`config.mk`:
```
export PLATFORM = ihp-sg13g2
export DESIGN_NAME = multi_debounce
export DESIGN_NICKNAME = d
export VERILOG_FILES = /design/src/rtl/debounce_pkg.sv /design/src/rtl/debounce_chan.sv /design/src/rtl/multi_debounce.sv
export SDC_FILE = /design/constraint.sdc
export NUM_CORES = 1
export LEC_CHECK = 0
export BUFFER_PORTS_ARGS = -buffer_cell sg13g2_buf_4
export CAP_MARGIN = 30
export CORE_AREA = 22 22 85 88
export DETAILED_ROUTE_END_ITERATION = 7
export DIE_AREA = 0 0 107 110
export PLACE_DENSITY_LB_ADDON = 0.15
export SLEW_MARGIN = 20
export SYNTH_ARGS = -nofsm -noshare
export SYNTH_HDL_FRONTEND = slang
export SYNTH_SLANG_ARGS = --single-unit
export TNS_END_PERCENT = 10
```
`constraint.sdc`:
```
create_clock -name clk -period 1.15 [get_ports clk]
set_input_delay 0.23 -clock clk [delete_from_list [all_inputs] [get_ports clk]]
set_output_delay 0.23 -clock clk [all_outputs]
set_load 0.03 [all_outputs]
```
`src/rtl/debounce_pkg.sv`:
```
// debounce_pkg
// Shared defaults and helpers for the button debouncer family.
// Optional feature macro: DEBOUNCE_REPEAT_EN (auto-repeat press strobes).
// No ports; imported by debounce_chan and multi_debounce.
package debounce_pkg;

    localparam int unsigned DEB_ON_COUNT     = 4;
    localparam int unsigned DEB_OFF_COUNT    = 4;
    localparam int unsigned DEB_SYNC_STAGES  = 2;
    localparam int unsigned DEB_REPEAT_DELAY = 16;
    localparam int unsigned DEB_REPEAT_RATE  = 4;

    // Bits needed to hold values 0..max_val.
    function automatic int unsigned cnt_width(input int unsigned max_val);
        return (max_val == 0) ? 1 : $clog2(max_val + 1);
    endfunction

endpackage

```
`src/rtl/debounce_chan.sv`:
```
// debounce_chan
// One debounce channel: input synchroniser, sample counter with separate
// assert/release thresholds, registered level and one-cycle strobes.
// With DEBOUNCE_REPEAT_EN defined, press also auto-repeats while held.
// Ports:
//   clk     in   system clock
//   rst     in   asynchronous active-high reset
//   pulse   in   sample tick, one clk wide
//   button  in   raw asynchronous button level
//   yes     out  debounced level (registered)
//   press   out  one-cycle strobe on assertion (and auto-repeat)
//   unpress out  one-cycle strobe on deassertion
module debounce_chan
    import debounce_pkg::*;
#(
    parameter int unsigned ON_COUNT     = DEB_ON_COUNT,
    parameter int unsigned OFF_COUNT    = DEB_OFF_COUNT,
    parameter int unsigned CNT_W        = 3,
`ifdef DEBOUNCE_REPEAT_EN
    parameter int unsigned REPEAT_DELAY = DEB_REPEAT_DELAY,
    parameter int unsigned REPEAT_RATE  = DEB_REPEAT_RATE,
`endif
    parameter int unsigned SYNC_STAGES  = DEB_SYNC_STAGES
) (
    input  logic clk,
    input  logic rst,
    input  logic pulse,
    input  logic button,
    output logic yes,
    output logic press,
    output logic unpress
);

    localparam logic [CNT_W:0] ON_TH  = (CNT_W + 1)'(ON_COUNT);
    localparam logic [CNT_W:0] OFF_TH = (CNT_W + 1)'(OFF_COUNT);

    logic [SYNC_STAGES-1:0] sync;
    logic                   s;
    logic [CNT_W-1:0]       cnt;
    logic [CNT_W:0]         cnt_inc;
    logic                   toggle;
    logic                   rpt_fire;

    always_ff @(posedge clk or posedge rst) begin
        if (rst) begin
            sync <= '0;
        end else begin
            sync[0] <= button;
            for (int i = 1; i < int'(SYNC_STAGES); i++) begin
                sync[i] <= sync[i-1];
            end
        end
    end

    assign s       = sync[SYNC_STAGES-1];
    assign cnt_inc = {1'b0, cnt} + (CNT_W + 1)'(1);
    assign toggle  = pulse && (s != yes) && (cnt_inc == (yes ? OFF_TH : ON_TH));

    always_ff @(posedge clk or posedge rst) begin
        if (rst) begin
            cnt     <= '0;
            yes     <= 1'b0;
            press   <= 1'b0;
            unpress <= 1'b0;
        end else begin
            press   <= rpt_fire;
            unpress <= 1'b0;
            if (pulse) begin
                if (s == yes) begin
                    cnt <= '0;
                end else if (toggle) begin
                    cnt     <= '0;
                    yes     <= ~yes;
                    press   <= ~yes;
                    unpress <= yes;
                end else begin
                    cnt <= cnt_inc[CNT_W-1:0];
                end
            end
        end
    end

`ifdef DEBOUNCE_REPEAT_EN
    localparam int unsigned          RPT_W    = cnt_width(REPEAT_DELAY);
    localparam logic [RPT_W:0]       RPT_TH   = (RPT_W + 1)'(REPEAT_DELAY);
    localparam logic [RPT_W-1:0]     RPT_LOAD = RPT_W'(REPEAT_DELAY - REPEAT_RATE);

    logic [RPT_W-1:0] rpt;
    logic [RPT_W:0]   rpt_inc;

    assign rpt_inc  = {1'b0, rpt} + (RPT_W + 1)'(1);
    // A deasserting tick never repeats, so unpress and press cannot coincide.
    assign rpt_fire = pulse && yes && !toggle && (rpt_inc == RPT_TH);

    always_ff @(posedge clk or posedge rst) begin
        if (rst) begin
            rpt <= '0;
        end else if (!yes || toggle) begin
            rpt <= '0;
        end else if (pulse) begin
            // Reload so the next fire comes REPEAT_RATE pulses later.
            rpt <= rpt_fire ? RPT_LOAD : rpt_inc[RPT_W-1:0];
        end
    end
`else
    assign rpt_fire = 1'b0;
`endif

endmodule

```
`src/rtl/multi_debounce.sv`:
```
// multi_debounce
// N-channel button debouncer: one debounce_chan per button bit, shared
// sample tick. Holds elaboration-time parameter checks.
// Optional feature macro: DEBOUNCE_REPEAT_EN (auto-repeat press strobes).
// Ports:
//   clk     in   system clock
//   rst     in   asynchronous active-high reset
//   pulse   in   sample tick, one clk wide
//   button  in   [CHANNELS] raw button levels
//   yes     out  [CHANNELS] debounced levels
//   press   out  [CHANNELS] assertion (and repeat) strobes
//   unpress out  [CHANNELS] deassertion strobes
module multi_debounce
    import debounce_pkg::*;
#(
    parameter int unsigned CHANNELS     = 2,
    parameter int unsigned ON_COUNT     = DEB_ON_COUNT,
    parameter int unsigned OFF_COUNT    = DEB_OFF_COUNT,
    parameter int unsigned CNT_W        = 3,
    parameter int unsigned SYNC_STAGES  = DEB_SYNC_STAGES,
    parameter int unsigned REPEAT_DELAY = DEB_REPEAT_DELAY,
    parameter int unsigned REPEAT_RATE  = DEB_REPEAT_RATE
) (
    input  logic                clk,
    input  logic                rst,
    input  logic                pulse,
    input  logic [CHANNELS-1:0] button,
    output logic [CHANNELS-1:0] yes,
    output logic [CHANNELS-1:0] press,
    output logic [CHANNELS-1:0] unpress
);

    localparam int unsigned MAX_COUNT = (ON_COUNT > OFF_COUNT) ? ON_COUNT : OFF_COUNT;

    if (CHANNELS < 1) begin : g_bad_channels
        $error("multi_debounce: CHANNELS must be >= 1");
    end
    if (ON_COUNT < 1 || OFF_COUNT < 1) begin : g_bad_counts
        $error("multi_debounce: ON_COUNT and OFF_COUNT must be >= 1");
    end
    if (CNT_W < cnt_width(MAX_COUNT)) begin : g_bad_cnt_w
        $error("multi_debounce: CNT_W too narrow for max(ON_COUNT, OFF_COUNT)");
    end
    if (SYNC_STAGES < 1) begin : g_bad_sync
        $error("multi_debounce: SYNC_STAGES must be >= 1");
    end
    if (REPEAT_RATE < 1 || REPEAT_RATE > REPEAT_DELAY) begin : g_bad_repeat
        $error("multi_debounce: REPEAT_RATE must be in 1..REPEAT_DELAY");
    end

    for (genvar i = 0; i < int'(CHANNELS); i++) begin : g_chan
        debounce_chan #(
            .ON_COUNT     (ON_COUNT),
            .OFF_COUNT    (OFF_COUNT),
            .CNT_W        (CNT_W),
`ifdef DEBOUNCE_REPEAT_EN
            .REPEAT_DELAY (REPEAT_DELAY),
            .REPEAT_RATE  (REPEAT_RATE),
`endif
            .SYNC_STAGES  (SYNC_STAGES)
        ) u_chan (
            .clk     (clk),
            .rst     (rst),
            .pulse   (pulse),
            .button  (button[i]),
            .yes     (yes[i]),
            .press   (press[i]),
            .unpress (unpress[i])
        );
    end

endmodule

```
`ihp-sg13g2_excerpts/config.mk`:
```
# Excerpt of ihp-sg13g2/config.mk
# A value set with ?= is a default, which the design's own settings replace.
export DONT_USE_CELLS += \
sg13g2_lgcp_1 \
sg13g2_sighold \
sg13g2_slgcp_1 \
sg13g2_dfrbp_2
export IO_PLACER_V ?= Metal2
export IO_PLACER_H ?= Metal3
export MIN_ROUTING_LAYER    ?= Metal2
export MAX_ROUTING_LAYER    ?= Metal5
```
`ihp-sg13g2_excerpts/tech.lef`:
```
# Excerpt of ihp-sg13g2/lef/sg13g2_tech.lef
LAYER Metal1
  TYPE ROUTING ;
  DIRECTION HORIZONTAL ;
  PITCH 0.42 ;
  WIDTH 0.16 ;
END Metal1
LAYER Metal2
  TYPE ROUTING ;
  DIRECTION VERTICAL ;
  PITCH 0.48 ;
  WIDTH 0.20 ;
END Metal2
LAYER Metal3
  TYPE ROUTING ;
  DIRECTION HORIZONTAL ;
  PITCH 0.42 ;
  WIDTH 0.20 ;
END Metal3
LAYER Metal4
  TYPE ROUTING ;
  DIRECTION VERTICAL ;
  PITCH 0.48 ;
  WIDTH 0.20 ;
END Metal4
LAYER Metal5
  TYPE ROUTING ;
  DIRECTION HORIZONTAL ;
  PITCH 0.42 ;
  WIDTH 0.20 ;
END Metal5
# Excerpt of ihp-sg13g2/lef/sg13g2_stdcell.lef
SITE CoreSite
  CLASS CORE ;
  SIZE 0.48 BY 3.78 ;
END CoreSite
```
`ihp-sg13g2_excerpts/setRC.tcl`:
```
# Excerpt of ihp-sg13g2/setRC.tcl
# Resistance in kohm and capacitance in pF, per um of wire. Final timing uses extracted values instead.
set_layer_rc -layer Metal2 -resistance 2.53519E-03 -capacitance 1.69121E-04
set_layer_rc -layer Metal3 -resistance 1.54329E-03 -capacitance 1.82832E-04
set_layer_rc -layer Metal4 -resistance 6.31424E-04 -capacitance 1.66454E-04
set_layer_rc -layer Metal5 -resistance 6.84051E-04 -capacitance 8.57431E-05
set_wire_rc -signal -resistance 2.07259E-03 -capacitance 1.73072E-04
set_wire_rc -clock -resistance 2.48603E-03 -capacitance 1.44812E-04
```
`ihp-sg13g2_excerpts/cells.lib`:
```
/* Parts of the Liberty data used for synthesis and timing (excerpt, values as in the source).
   Cells: for some kinds of gate, the type with the most instances after synthesis of run 1. Some
   cells of the worst setup path after synthesis of run 1 are included. Delay tables are given for
   some arcs of that path, cut to the rows and columns near its slews and loads. Of an arc's
   conditions, only those that set its delay on the path are kept. Everything else is left out. */
/* ihp-sg13g2/lib/sg13g2_stdcell_typ_1p20V_25C.lib */
library (sg13g2_stdcell_typ_1p20V_25C) {
  delay_model : table_lookup;
  capacitive_load_unit (1,pf);
  leakage_power_unit : "1pW";
  time_unit : "1ns";
  voltage_unit : "1V";
  nom_temperature : 25;
  nom_voltage : 1.2;
  operating_conditions (sg13g2_stdcell_typ_1p20V_25C) {
    process : 1;
    temperature : 25;
    voltage : 1.2;
  }
  lu_table_template (TIMING_DELAY_7x7ds1) {
    variable_1 : input_net_transition;
    variable_2 : total_output_net_capacitance;
  }
  cell (sg13g2_a221oi_1) {
    area : 14.5152;
    cell_leakage_power : 157.856;
    pin (Y) {
      direction : "output";
      function : "!((A1*A2)+(B1*B2)+C1)";
    }
    pin (A1) {
      direction : "input";
      capacitance : 0.00296655;
      rise_capacitance : 0.00294125;
      fall_capacitance : 0.00299185;
    }
    pin (A2) {
      direction : "input";
      capacitance : 0.00300247;
      rise_capacitance : 0.00305076;
      fall_capacitance : 0.00295419;
    }
    pin (B1) {
      direction : "input";
      capacitance : 0.00292453;
      rise_capacitance : 0.00291621;
      fall_capacitance : 0.00293285;
    }
    pin (B2) {
      direction : "input";
      capacitance : 0.00302059;
      rise_capacitance : 0.00308525;
      fall_capacitance : 0.00295594;
    }
    pin (C1) {
      direction : "input";
      capacitance : 0.0028559;
      rise_capacitance : 0.00293337;
      fall_capacitance : 0.00277843;
    }
  }
  cell (sg13g2_and2_2) {
    area : 10.8864;
    pin (X) {
      direction : "output";
      function : "(A*B)";
      timing () {
        related_pin : "B";
        timing_sense : positive_unate;
        timing_type : combinational;
        cell_rise (TIMING_DELAY_7x7ds1) {
          index_1 ("0.0186, 0.0966");
          index_2 ("0.001, 0.0468");
          values ( \
            "0.0863817, 0.164218", \
            "0.119986, 0.198528" \
          );
        }
      }
    }
    pin (A) {
      direction : "input";
      capacitance : 0.00253864;
      rise_capacitance : 0.00254264;
      fall_capacitance : 0.00253463;
    }
    pin (B) {
      direction : "input";
      capacitance : 0.00255322;
      rise_capacitance : 0.00261141;
      fall_capacitance : 0.00249503;
    }
  }
  cell (sg13g2_buf_1) {
    area : 7.2576;
    cell_leakage_power : 110.317;
    pin (X) {
      direction : "output";
      function : "A";
    }
    pin (A) {
      direction : "input";
      capacitance : 0.00226339;
      rise_capacitance : 0.00229273;
      fall_capacitance : 0.00223405;
    }
  }
  cell (sg13g2_buf_16) {
    area : 45.36;
    pin (X) {
      direction : "output";
      function : "A";
      timing () {
        related_pin : "A";
        timing_sense : positive_unate;
        timing_type : combinational;
        cell_rise (TIMING_DELAY_7x7ds1) {
          index_1 ("0.0186, 0.0966");
          index_2 ("0.001, 0.3744, 0.624");
          values ( \
            "0.0559696, 0.129942, 0.174003", \
            "0.09361, 0.168776, 0.212744" \
          );
        }
      }
    }
    pin (A) {
      direction : "input";
      capacitance : 0.0170499;
      rise_capacitance : 0.0173358;
      fall_capacitance : 0.016764;
    }
  }
  cell (sg13g2_dfrbpq_1) {
    area : 48.9888;
    cell_leakage_power : 510.516;
    pin (Q) {
      direction : "output";
      function : "IQ";
    }
    pin (CLK) {
      direction : "input";
      capacitance : 0.00276968;
      rise_capacitance : 0.00296935;
      fall_capacitance : 0.00253673;
    }
    pin (D) {
      direction : "input";
      capacitance : 0.00141962;
      rise_capacitance : 0.00140953;
      fall_capacitance : 0.00142972;
    }
    pin (RESET_B) {
      direction : "input";
      capacitance : 0.00508666;
      rise_capacitance : 0.00509659;
      fall_capacitance : 0.00507838;
    }
    ff (IQ,IQN) {
      clear : "RESET_B'";
      clocked_on : "CLK";
      next_state : "D";
    }
  }
  cell (sg13g2_inv_1) {
    area : 5.4432;
    cell_leakage_power : 63.0032;
    pin (Y) {
      direction : "output";
      function : "!(A)";
    }
    pin (A) {
      direction : "input";
      capacitance : 0.00286745;
      rise_capacitance : 0.0029192;
      fall_capacitance : 0.00281571;
    }
  }
  cell (sg13g2_mux2_1) {
    area : 18.144;
    pin (X) {
      direction : "output";
      function : "(!S*A0)+(S*A1)";
      timing () {
        related_pin : "S";
        timing_sense : negative_unate;
        timing_type : combinational;
        when : "(A0 * !A1)";
        cell_rise (TIMING_DELAY_7x7ds1) {
          index_1 ("0.0966, 0.174");
          index_2 ("0.001, 0.0234, 0.039");
          values ( \
            "0.148863, 0.218209, 0.261906", \
            "0.169573, 0.238893, 0.282511" \
          );
        }
      }
    }
    pin (A0) {
      direction : "input";
      capacitance : 0.00278055;
      rise_capacitance : 0.00282301;
      fall_capacitance : 0.00273808;
    }
    pin (A1) {
      direction : "input";
      capacitance : 0.00288461;
      rise_capacitance : 0.0029269;
      fall_capacitance : 0.00284232;
    }
    pin (S) {
      direction : "input";
      capacitance : 0.00505031;
      rise_capacitance : 0.00509659;
      fall_capacitance : 0.00500403;
    }
  }
  cell (sg13g2_nand3_1) {
    area : 9.072;
    pin (Y) {
      direction : "output";
      function : "!(A*B*C)";
      timing () {
        related_pin : "C";
        timing_sense : negative_unate;
        timing_type : combinational;
        cell_fall (TIMING_DELAY_7x7ds1) {
          index_1 ("0.0186, 0.0966, 0.174");
          index_2 ("0.001, 0.0234, 0.039");
          values ( \
            "0.0571511, 0.192513, 0.285443", \
            "0.0828929, 0.223763, 0.317191", \
            "0.099889, 0.250183, 0.344842" \
          );
        }
      }
    }
    pin (A) {
      direction : "input";
      capacitance : 0.00287977;
      rise_capacitance : 0.00291574;
      fall_capacitance : 0.0028438;
    }
    pin (B) {
      direction : "input";
      capacitance : 0.00300949;
      rise_capacitance : 0.00311491;
      fall_capacitance : 0.00290407;
    }
    pin (C) {
      direction : "input";
      capacitance : 0.00297917;
      rise_capacitance : 0.00310025;
      fall_capacitance : 0.00285809;
    }
  }
  cell (sg13g2_nor3_1) {
    area : 9.072;
    cell_leakage_power : 95.0841;
    pin (Y) {
      direction : "output";
      function : "!(A+B+C)";
    }
    pin (A) {
      direction : "input";
      capacitance : 0.00301098;
      rise_capacitance : 0.00297013;
      fall_capacitance : 0.00305182;
    }
    pin (B) {
      direction : "input";
      capacitance : 0.00302226;
      rise_capacitance : 0.00301265;
      fall_capacitance : 0.00303188;
    }
    pin (C) {
      direction : "input";
      capacitance : 0.00289876;
      rise_capacitance : 0.00297618;
      fall_capacitance : 0.00282134;
    }
  }
}
```
# [Cells and area after synthesis of run 1, for the excerpt's cell types]
[synth_cell_usage] lib_cell="dfrbpq_1" count=16 total_area_um2=783.8
[synth_cell_usage] lib_cell="inv_1" count=7 total_area_um2=38.1
[synth_cell_usage] lib_cell="buf_1" count=6 total_area_um2=43.5
[synth_cell_usage] lib_cell="nor3_1" count=4 total_area_um2=36.3
[synth_cell_usage] lib_cell="a221oi_1" count=3 total_area_um2=43.5
[synth_cell_usage] lib_cell="mux2_1" count=2 total_area_um2=36.3
[synth_cell_usage] lib_cell="nand3_1" count=2 total_area_um2=18.1
[synth_cell_usage] lib_cell="buf_16" count=1 total_area_um2=45.4
[synth_cell_usage] lib_cell="and2_2" count=1 total_area_um2=10.9
[synth_cell_usage] lib_cell="other types (8)" count=13 total_area_um2=147.0
[synth_cell_usage] lib_cell="all cells" count=55 total_area_um2=1202.9

# [Cell delays on the worst setup path before layout of run 1]
# Ideal clock, no wire load.
[synth_launch] path_kind="input to register" input_arrival_ns=0.2300
[synth_path_arcs] lib_cell="buf_16" pins="A to X" edge_in_out="rise to rise" input_slew_ns=0.0000 output_load_pF=0.0318 cell_delay_ns=0.0531
[synth_path_arcs] lib_cell="and2_2" pins="B to X" edge_in_out="rise to rise" input_slew_ns=0.0211 output_load_pF=0.0089 cell_delay_ns=0.1009
[synth_path_arcs] lib_cell="nand3_1" pins="C to Y" edge_in_out="rise to fall" input_slew_ns=0.0376 output_load_pF=0.0106 cell_delay_ns=0.1223
[synth_path_arcs] lib_cell="mux2_1" pins="S to X" edge_in_out="fall to rise" input_slew_ns=0.1178 output_load_pF=0.0014 cell_delay_ns=0.1558
[synth_capture] arrival_time_ns=0.6621 t_required_ns=1.0316 slack_ns=0.3695

==> results.md, run 1 <==
- Outcome: finished, final reports clean
- Vias: 369
- Clock tree root buffer cell: sg13g2_buf_2
- Worst Setup SP: g_chan[1].u_chan.yes$_DFFE_PP0P_
- Initial core utilization: 29.77%
- Number of warning messages in the yosys log: 1
- CP startpoint kind: register
- Number of different library cells in the post-synthesis netlist: 17
- Total global routing overflow: 0
- Port Buffers: 10
- Critical-path cell list: buf_4
- Hold buffer count at CTS: 0
- FF-to-FF End: g_chan[1].u_chan.yes$_DFFE_PP0P_
- Lkg Pwr: 0.1750 uW
- Clock Tree Buf Depth: 2
- Crit-path max FO: 5
- Wire length per cell after detailed routing: 23.20 microns
- Mapped Area: 1203 sq um
- Max IR drop VDD: 9323 uV
- Overall die height: 110 microns
- Slew headroom: 92.00%
- Min-delay src: button[0]
- Initial antenna violation count: 0
- Setup violators final: 0
- Final min period: 0.7807 ns
- R2R Setup Slk: 0.39 ns
- Part of the Yosys area used for sequential elements: 65.16%
- Cell type of the slowest stage on the worst timing path: sg13g2_dfrbpq_1
- Post-DP HPWL: 1172 microns
- Number of standard cells after synthesis: 55
- Remaining number of nets flagged by the antenna check after routing: 0
- Maximum cell stage delay along the critical path: 0.23 ns
- # IOs: 11
- Share of cells above drive strength 1: 28.79%
- Final hold vios: 0
- Post-Synthesis Net Count: 60
- Worst-case clock skew: 0.004128 ns
- Maximum Capacitance Violations: 0
- Number of post-CTS setup repair buffers: 0
- Total power per unit cell area: 1061 nW/um^2
- Worst slack at placement: 0.2825 ns
- Layout overhead on the synthesized area: 10.41%
- Number of global-route vias before repair: 406
- Mean instance size in the synthesized netlist: 21.87 sq um
- H-Tree Level Count: 2
- Required @ worst endpoint: 0.92 ns
- Hold depth: 1
- Maximum clock frequency: 1281 MHz
- Remaining design rule violation count: 0
- Number of gates resized after cts: 0
- Slack of the critical path: 0.3693 ns
- Tcrit/Tclk final: 67.89%
- Crit path buf inv count: 1
- Count of cells along the worst register-to-register path: 3
- Final slew viol count: 0
- Type of the most critical hold path: in -> reg
- Most common library cell in the layout ignoring fill and taps: sg13g2_dfrbpq_1
- Maximum number of pins on one net before global-route repair: 9
- Arrival time at the worst endpoint: 0.55 ns
- Wire length of the first global-routing pass: 2541 microns
- Antenna diode instance count: 0
- Average via count per standard cell: 5.591
- Worst-Margin Slew: 0.2007 ns
- Global router's overall resource usage: 2.219%
- Count of inserted tapcells: 0
- Gpl congestion: 0.4759
- Worst setup path class: reg -> out
- Final wirelength: 1531 microns
- Pins over their fanout limit: 0
- Clock tree from TritonCTS: built
- Placeable Area: 4041 sq um
- Detailed Routing Iterations Pass 1: 3
- Die X-Extent: 107 microns
- Count of routing violations after the opening detailed-route iteration: 8
- Cell family with most CP delay: flip-flops
- Total negative setup slack: 0 ns
- Worst reg2reg path startpoint: g_chan[1].u_chan.cnt[1]$_DFFE_PP0P_
- Most frequent cells in the layout: sg13g2_dfrbpq_1, sg13g2_buf_4, sg13g2_inv_1, sg13g2_buf_2, sg13g2_nor3_1
- Number of clock buffers inserted by TritonCTS: 5
- Terminating pin of the worst hold path: g_chan[0].u_chan.sync[0]$_DFF_PP0_
- Total Die Area: 11770 sq um
- Clock-pin transition on the worst setup and hold timing paths: 0.05 ns
- Clock latency at the later pin of the worst-skew pair: 0.18 ns
- Post-layout net count: 73
- CP endpoint kind: primary output
- Unrepaired setup endpoints after global routing: no
- Standard-cell rows: 17
- Register bit count reported by yosys: 16
- Number of clock sinks: 16
-- cell usage after synthesis --
library cell      n  area share, %
sg13g2_a21oi_1    2            1.5
sg13g2_a221oi_1   3            3.6
sg13g2_and2_1     1           0.75
sg13g2_and2_2     1           0.90
sg13g2_buf_1      6            3.6
sg13g2_buf_16     1            3.8
sg13g2_dfrbpq_1  16             65
sg13g2_inv_1      7            3.2
sg13g2_mux2_1     2            3.0
sg13g2_mux2_2     2            3.3
sg13g2_nand2b_1   1           0.75
sg13g2_nand3_1    2            1.5
sg13g2_nor2_1     2            1.2
sg13g2_nor2b_1    2            1.5
sg13g2_nor3_1     4            3.0
sg13g2_o21ai_1    1           0.75
sg13g2_xnor2_1    2            2.4
-- sequential cells by signal (all words and copies together) (netlist names) --
| name | flops |
|---|---|
| g_chan.u_chan.cnt | 6 |
| g_chan.u_chan.sync | 4 |
| g_chan.u_chan.press | 2 |
| g_chan.u_chan.unpress | 2 |
| g_chan.u_chan.yes | 2 |
-- layout make-up --
class,count,area (sq um)
Sequential cell,16,783.8
Clock buffer,5,45.36
Inverter,7,38.10
Fill cell,267,2713
Timing Repair Buffer,13,168.7
Multi-Input combinational cell,25,292.1
-- routing by layer --
metal | wire length (microns) | vias to the layer above | global-route usage [%]
Metal1 | - | 211 | -
Metal2 | 815 | 158 | 5.351
Metal3 | 716 | 0 | 3.694
Metal4 | 0 | 0 | 0
Metal5 | 0 | - | 0
-- per-stage QoR --
stage	instances	area (sq um)	utilization, %	power [uW]	hold WS [ns]
detailed placement	61	1283	31.75	1226	0.1842
global route	66	1328	32.87	1485	0.1130
finish	66	1328	32.87	1410	0.1332
global placement	61	1283	31.75	1219	0.1860
floorplan	55	1203	-	1149	0.1836
CTS	66	1328	32.87	1423	0.1318
-- how the worst max path moves through the flow --
stage                                                   to  cells past startpoint
after global placement    g_chan[0].u_chan.yes$_DFFE_PP0P_                      4
after global routing      g_chan[1].u_chan.yes$_DFFE_PP0P_                      3
after CTS                                           yes[1]                      1
after floorplan           g_chan[0].u_chan.yes$_DFFE_PP0P_                      4
final                                               yes[1]                      1
after detailed placement  g_chan[0].u_chan.yes$_DFFE_PP0P_                      4
-- where the power goes --
group,internal (uW),switching [uW]
logic,133,115
clock network,85.7,113
registers,891,71.1
total,1110,299
-- cells by family after synthesis --
group | synth area share (%)
xor+xnor | 2.413
buf+inv | 10.56
compound gates | 5.882
flops | 65.16
mux | 6.335
simple gates | 9.653
(Power assumes the default switching activity.)
==> run 2: changes to the inputs <==
Settings changed: ABC_AREA from default to 1.
Clock period 1.15 ns to 0.8 ns, I/O delays scaled along.
==> results.md, run 2 <==
- Count of inserted tapcells: 0 (unchanged)
- Mean instance size in the synthesized netlist: 18.06 sq um (was 21.87 sq um)
- Final min period: 0.6916 ns
- Worst setup path class: reg -> out (unchanged)
- Critical-path cell list: buf_4 (unchanged)
- CP endpoint kind: primary output (unchanged)
- CP startpoint kind: register (unchanged)
- Most numerous cell types in the synthesized netlist: sg13g2_dfrbpq_1, sg13g2_inv_1, sg13g2_nand2_1, sg13g2_nor2_1 (was sg13g2_dfrbpq_1, sg13g2_inv_1, sg13g2_buf_1)
- Final hold vios: 0 (unchanged)
- Number of clock sinks: 16 (unchanged)
- Outcome: finished, final reports clean (unchanged)
- Type of the most critical hold path: in -> reg (unchanged)
- Share of cells above drive strength 1: 32.89% (was 28.79%)
- Number of standard cells after synthesis: 65 (was 55)
- Total of fill cells in the finished design: 264 (was 267)
- Initial antenna violation count: 0 (unchanged)
- Placed instance count: 71 (was 61)
- Number of global-route vias before repair: 422 (was 406)
- Antenna diode instance count: 0 (unchanged)
- FF-to-FF End: g_chan[0].u_chan.cnt[1]$_DFFE_PP0P_ (was g_chan[1].u_chan.yes$_DFFE_PP0P_)
- Yosys top cell by area: sg13g2_dfrbpq_1 (unchanged)
- Port Buffers: 10 (unchanged)
- Clock tree root buffer cell: sg13g2_buf_2 (unchanged)
- Total negative setup slack: 0 ns (unchanged)
- Worst-case clock skew: 0.005454 ns (was 0.004128 ns)
- Overall die height: 110 microns (unchanged)
- Post-Synthesis Net Count: 70 (was 60)
- # IOs: 11 (unchanged)
- Clock latency at the later pin of the worst-skew pair: 0.18 ns (about the same)
- Clock Tree Buf Depth: 2 (unchanged)
- Initial core utilization: 29.05% (was 29.77%)
- Vias: 377 (was 369)
- Part of the Yosys area used for sequential elements: 66.77% (was 65.16%)
- Required @ worst endpoint: 0.64 ns (was 0.92 ns)
- Detailed Routing Iterations Pass 1: 3 (unchanged)
- Maximum cell stage delay along the critical path: 0.22 ns (was 0.23 ns)
- Clock-pin transition on the worst setup and hold timing paths: 0.05 ns (about the same)
- Maximum Capacitance Violations: 0 (unchanged)
- Global router's overall resource usage: 2.157% (was 2.219%)
- Post-DP HPWL: 1083 microns (was 1172 microns)
- Standard-cell rows: 17 (unchanged)
- Most frequent cells in the layout: sg13g2_dfrbpq_1, sg13g2_buf_4, sg13g2_inv_1, sg13g2_nor2_1, sg13g2_nand2_1 (was sg13g2_dfrbpq_1, sg13g2_buf_4, sg13g2_inv_1, sg13g2_buf_2, sg13g2_nor3_1)
- Worst reg2reg path startpoint: g_chan[0].u_chan.yes$_DFFE_PP0P_ (was g_chan[1].u_chan.cnt[1]$_DFFE_PP0P_)
- Average via count per standard cell: 4.961 (was 5.591)
- Gpl congestion: 0.4719 (was 0.4759)
- Wire length of the first global-routing pass: 2440 microns (was 2541 microns)
- Unrepaired setup endpoints after global routing: no (unchanged)
- Hold depth: 1 (unchanged)
- Hold buffer count at CTS: 0 (unchanged)
- Final design area excluding fillers: 1359 sq um (was 1328 sq um)
- Largest regs: g_chan.u_chan.cnt (6), g_chan.u_chan.sync (4) (unchanged)
- Die X-Extent: 107 microns (unchanged)
- H-Tree Level Count: 2 (unchanged)
- Count of cells along the worst register-to-register path: 4 (was 3)
- Maximum number of pins on one net before global-route repair: 9 (unchanged)
- Setup violators final: 0 (unchanged)
- Total Die Area: 11770 sq um (unchanged)
- Remaining number of nets flagged by the antenna check after routing: 0 (unchanged)
- Crit-path max FO: 4 (was 5)
- Arrival time at the worst endpoint: 0.53 ns (was 0.55 ns)
- Terminating pin of the worst hold path: g_chan[1].u_chan.sync[0]$_DFF_PP0_ (was g_chan[0].u_chan.sync[0]$_DFF_PP0_)
- Most common library cell in the layout ignoring fill and taps: sg13g2_dfrbpq_1 (unchanged)
- Worst Setup SP: g_chan[0].u_chan.yes$_DFFE_PP0P_ (was g_chan[1].u_chan.yes$_DFFE_PP0P_)
- Count of routing violations after the opening detailed-route iteration: 26 (was 8)
- Total global routing overflow: 0 (unchanged)
- Placeable Area: 4041 sq um (unchanged)
- Min-delay src: button[1] (was button[0])
- Worst Hold Slack: 0.06168 ns (was 0.1332 ns)
- Number of warning messages in the yosys log: 1 (unchanged)
- Main area contributors after synthesis: sg13g2_dfrbpq_1, sg13g2_nand2_2, sg13g2_nand2_1 (was sg13g2_dfrbpq_1, sg13g2_buf_16, sg13g2_a221oi_1)
- Wire length per cell after detailed routing: 18.96 microns (was 23.20 microns)
- Post-layout net count: 83 (was 73)
- Cell area after placement: 1314 sq um (was 1283 sq um)
- Tcrit/Tclk final: 86.45%
- Largest Register: g_chan.u_chan.cnt (unchanged)
- Lkg Pwr: 0.1743 uW (was 0.1750 uW)
- Clock tree from TritonCTS: built (unchanged)
- Total power per unit cell area: 1447 nW/um^2 (was 1061 nW/um^2)
- Max IR drop VDD: 7163 uV (was 9323 uV)
- Slew headroom: 94.75% (was 92.00%)
- Register bit count reported by yosys: 16 (unchanged)
- Cell type of the slowest stage on the worst timing path: sg13g2_dfrbpq_1 (unchanged)
- Top-count cell post-synth: sg13g2_dfrbpq_1 (unchanged)
- Post-layout util: 33.63% (was 32.87%)
- Cell Count, Final, Fillers Out: 76 (was 66)
- Number of flip-flops in the largest register: 6 (unchanged)
- Final wirelength: 1441 microns (was 1531 microns)
- Number of different library cells in the post-synthesis netlist: 10 (was 17)
- Crit path buf inv count: 1 (unchanged)
- Number of post-CTS setup repair buffers: 0 (unchanged)
- Area share of the largest cell type after synthesis: 66.77% (was 65.16%)
- Mapped Area: 1174 sq um (was 1203 sq um)
- Number of gates resized after cts: 0 (unchanged)
- Final slew viol count: 0 (unchanged)
- Pins over their fanout limit: 0 (unchanged)
- Cell family with most CP delay: flip-flops (unchanged)
- Number of clock buffers inserted by TritonCTS: 5 (unchanged)
- Remaining design rule violation count: 0 (unchanged)
- R2R Setup Slk: 0.15 ns (was 0.39 ns)
- Maximum clock frequency: 1446 MHz
- Most used flip-flop cell after synthesis: sg13g2_dfrbpq_1 (unchanged)
- Worst-Margin Slew: 0.1317 ns (was 0.2007 ns)
- Layout overhead on the synthesized area: 15.77% (was 10.41%)
[run 2: changes by cell type in the layout (fill, tap and decap cells not counted), sizes merged, moves of 3 or more]
cell	previous run	this run
a221oi	3	0
nor2	2	8
mux2	4	0
nand2	0	14
[run 2: routing by layer]
metal   vias up  wire length [microns]  global-route usage [%]
Metal4        0                      0                       0
Metal3        0                    678                   3.376
Metal1      227                      -                       -
Metal5        -                      0                       0
Metal2      150                    762                   5.474
[run 2: per-stage QoR]
stage / setup slack, ns / power [uW]
global route: 0.03789 / 2064
finish: 0.1084 / 1967
global placement: 0.1288 / 1699
detailed placement: 0.1241 / 1701
CTS: 0.08847 / 1992
floorplan: 0.1858 / 1593
[run 2: cell families after synthesis]
kind of cell,after synthesis,share of synthesized area (%)
flops,16,66.77
buf+inv,15,7.883
simple gates,34,25.35
[run 2: where the power goes]
part / switching [uW] / internal (uW) / total, uW
clock network: 167 / 123 / 290
logic: 169 / 178 / 347
registers: 60.0 / 1270 / 1330
total: 396 / 1570 / 1970
[run 2: area by class of cell]
cell class	count	area (sq um)	share of cell area [%]
multi-input cells	34	297.6	21.90
flip-flops and latches	16	783.8	57.68
repair buffers	12	183.3	13.48
clock buffers	5	45.36	3.338
inverters	9	48.99	3.605
[run 2: worst register-to-register path, stage delays in order, from the launching register on]
cell and delay (ns):
sg13g2_dfrbpq_1 0.22, sg13g2_inv_1 0.04, sg13g2_nand2_1 0.05, sg13g2_nor2b_1 0.16, sg13g2_nor3_1 0.06
[run 2: how the worst max path moves through the flow]
stage / end / slack, ns / cells past startpoint
2_1_floorplan: g_chan[0].u_chan.cnt[0]$_DFFE_PP0P_ / 0.19 / 1
3_3_place_gp: g_chan[0].u_chan.yes$_DFFE_PP0P_ / 0.13 / 6
3_5_place_dp: g_chan[0].u_chan.yes$_DFFE_PP0P_ / 0.12 / 6
4_1_cts: yes[0] / 0.09 / 1
5_1_grt: g_chan[0].u_chan.cnt[1]$_DFFE_PP0P_ / 0.04 / 4
6_report: yes[0] / 0.11 / 1
==> run 3: changes to the inputs <==
Settings changed: GPL_TIMING_DRIVEN from default to 0, SETUP_SLACK_MARGIN from default to 0.15, TNS_END_PERCENT 10 to default.
==> results.md, run 3 (same netlist as run 2, synthesis figures left out) <==
- Average via count per standard cell: 4.682 (was 4.961)
- Arrival time at the worst endpoint: 0.52 ns (was 0.53 ns)
- Die X-Extent: 107 microns (unchanged)
- Worst-Margin Slew: 0.1146 ns (was 0.1317 ns)
- Initial antenna violation count: 0 (unchanged)
- Pins over their fanout limit: 0 (unchanged)
- Clock tree from TritonCTS: built (unchanged)
- Tcrit/Tclk final: 84.60% (was 86.45%)
- Global router's overall resource usage: 2.291% (was 2.157%)
- Maximum Capacitance Violations: 0 (unchanged)
- Setup violators final: 0 (unchanged)
- Number of global-route vias before repair: 447 (was 422)
- Clock tree root buffer cell: sg13g2_buf_2 (unchanged)
- Total power per unit cell area: 1408 nW/um^2 (was 1447 nW/um^2)
- Overall die height: 110 microns (unchanged)
- CP startpoint kind: register (unchanged)
- Type of the most critical hold path: in -> reg (unchanged)
- Vias: 412 (was 377)
- Total global routing overflow: 0 (unchanged)
- R2R Setup Slk: 0.13 ns (was 0.15 ns)
- Clock-pin transition on the worst setup and hold timing paths: 0.05 ns (about the same)
- Layout overhead on the synthesized area: 34.78% (was 15.77%)
- Post-layout net count: 95 (was 83)
- Lkg Pwr: 0.1625 uW (was 0.1743 uW)
- Maximum number of pins on one net before global-route repair: 9 (unchanged)
- Worst setup path class: reg -> out (unchanged)
- Most common library cell in the layout ignoring fill and taps: sg13g2_buf_2 (was sg13g2_dfrbpq_1)
- CP endpoint kind: primary output (unchanged)
- Wire length per cell after detailed routing: 17.74 microns (was 18.96 microns)
- Most frequent cells in the layout: sg13g2_buf_2, sg13g2_dfrbpq_1, sg13g2_inv_1, sg13g2_nand2_2, sg13g2_nor2_1 (was sg13g2_dfrbpq_1, sg13g2_buf_4, sg13g2_inv_1, sg13g2_nor2_1, sg13g2_nand2_1)
- Number of flip-flops in the largest register: 6 (unchanged)
- Wire length of the first global-routing pass: 2613 microns (was 2440 microns)
- Largest regs: g_chan.u_chan.cnt (6), g_chan.u_chan.sync (4) (unchanged)
- Remaining design rule violation count: 0 (unchanged)
- Final wirelength: 1561 microns (was 1441 microns)
- Worst Hold Slack: 0.06686 ns (was 0.06168 ns)
- Worst Setup SP: g_chan[0].u_chan.yes$_DFFE_PP0P_ (unchanged)
- H-Tree Level Count: 2 (unchanged)
- Clock latency at the later pin of the worst-skew pair: 0.17 ns (was 0.18 ns)
- Gpl congestion: 0.4707 (was 0.4719)
- # IOs: 11 (unchanged)
- Maximum clock frequency: 1478 MHz (was 1446 MHz)
- Largest Register: g_chan.u_chan.cnt (unchanged)
- Number of clock buffers inserted by TritonCTS: 5 (unchanged)
- Outcome: finished, final reports clean (unchanged)
- Final min period: 0.6768 ns (was 0.6916 ns)
- Post-DP HPWL: 1104 microns (was 1083 microns)
- Share of cells above drive strength 1: 51.14% (was 32.89%)
- Count of cells along the worst register-to-register path: 5 (was 4)
- Min-delay src: button[0] (was button[1])
- Required @ worst endpoint: 0.64 ns (about the same)
- Antenna diode instance count: 0 (unchanged)
- Post-layout util: 39.16% (was 33.63%)
- Initial core utilization: 29.05% (unchanged)
- FF-to-FF End: g_chan[1].u_chan.cnt[2]$_DFFE_PP0P_ (was g_chan[0].u_chan.cnt[1]$_DFFE_PP0P_)
- Final hold vios: 0 (unchanged)
- Worst reg2reg path startpoint: g_chan[1].u_chan.yes$_DFFE_PP0P_ (was g_chan[0].u_chan.yes$_DFFE_PP0P_)
- Standard-cell rows: 17 (unchanged)
- Placeable Area: 4041 sq um (unchanged)
- Worst-case clock skew: 0.001561 ns (was 0.005454 ns)
- Total Die Area: 11770 sq um (unchanged)
- Detailed Routing Iterations Pass 1: 3 (unchanged)
- Worst Setup EP: yes[0] (unchanged)
- Total of fill cells in the finished design: 266 (was 264)
- Clock Tree Buf Depth: 2 (unchanged)
- Unrepaired setup endpoints after global routing: yes (was no)
- Count of routing violations after the opening detailed-route iteration: 15 (was 26)
- Slew headroom: 95.43% (was 94.75%)
- Count of inserted tapcells: 0 (unchanged)
- Port Buffers: 10 (unchanged)
- Number of clock sinks: 16 (unchanged)
- Remaining number of nets flagged by the antenna check after routing: 0 (unchanged)
- Crit-path max FO: 2 (was 4)
- Max IR drop VDD: 10710 uV (was 7163 uV)
- Final slew viol count: 0 (unchanged)
[run 3: cell count changes in the layout (fill, tap and decap cells not counted), moves of 4 or more]
| cell | change |
|---|---|
| sg13g2_buf_2 | +9 |
| sg13g2_buf_4 | -7 |
| sg13g2_nor3_2 | +4 |
| sg13g2_buf_1 | +4 |
| sg13g2_dfrbpq_2 | +4 |
| sg13g2_nor3_1 | -4 |
| sg13g2_buf_8 | +5 |
| sg13g2_dfrbpq_1 | -4 |
[run 3: cell type report]
| type | count | area, sq um | area share [%] |
|---|---|---|---|
| flip-flops and latches | 16 | 791.1 | 50.00 |
| multi-input cells | 34 | 341.1 | 21.56 |
| repair buffers | 18 | 286.7 | 18.12 |
| plain buffers | 6 | 68.95 | 4.358 |
| inverters | 9 | 48.99 | 3.096 |
| clock buffers | 5 | 45.36 | 2.867 |
[run 3: power breakdown]
group,switching [uW],total (uW),internal [uW]
Clock,156,279,123
Combinational,245,620,375
Sequential,43.8,1330,1280
Total,445,2230,1780
[run 3: worst max-delay path: stages, from the launching register on]
cell and delay (ns):
sg13g2_dfrbpq_2 0.19, sg13g2_buf_2 0.08, sg13g2_buf_8 0.08
[run 3: what timing repair did]
action,in CTS,in global routing
endpoints found under the setup margin,14,18
endpoints found under the hold margin,0,0
pin swaps,1,2
gates cloned,0,0
hold buffers,0,0
setup buffers,2,4
resized for setup,20,8
[run 3: worst min-delay path by stage]
stage,to,slack (ns),depth (start not counted)
2_1_floorplan,g_chan[0].u_chan.sync[1]$_DFF_PP0_,0.18,0
3_3_place_gp,g_chan[1].u_chan.sync[1]$_DFF_PP0_,0.18,0
3_5_place_dp,g_chan[0].u_chan.sync[1]$_DFF_PP0_,0.18,0
4_1_cts,g_chan[0].u_chan.sync[0]$_DFF_PP0_,0.06,1
5_1_grt,g_chan[0].u_chan.sync[0]$_DFF_PP0_,0.04,1
6_report,g_chan[0].u_chan.sync[0]$_DFF_PP0_,0.07,1
[run 3: layer usage]
layer   track usage (%)  wire (microns)
Metal5                0               0
Metal4                0               0
Metal3            3.662             714
Metal2            5.719             847
[run 3: metrics by stage]
| step | cells | power (uW) | TNS (ns) | instance area, sq um | setup slack, ns |
|---|---|---|---|---|---|
| global route | 88 | 2338 | 0 | 1582 | 0.07267 |
| CTS | 84 | 2124 | 0 | 1491 | 0.1087 |
| global placement | 75 | 1707 | -0.1664 | 1319 | -0.01308 |
| detailed placement | 77 | 1715 | -1.303 | 1334 | -0.1638 |
| finish | 88 | 2228 | 0 | 1582 | 0.1232 |
| floorplan | 65 | 1593 | 0 | 1174 | 0.1858 |
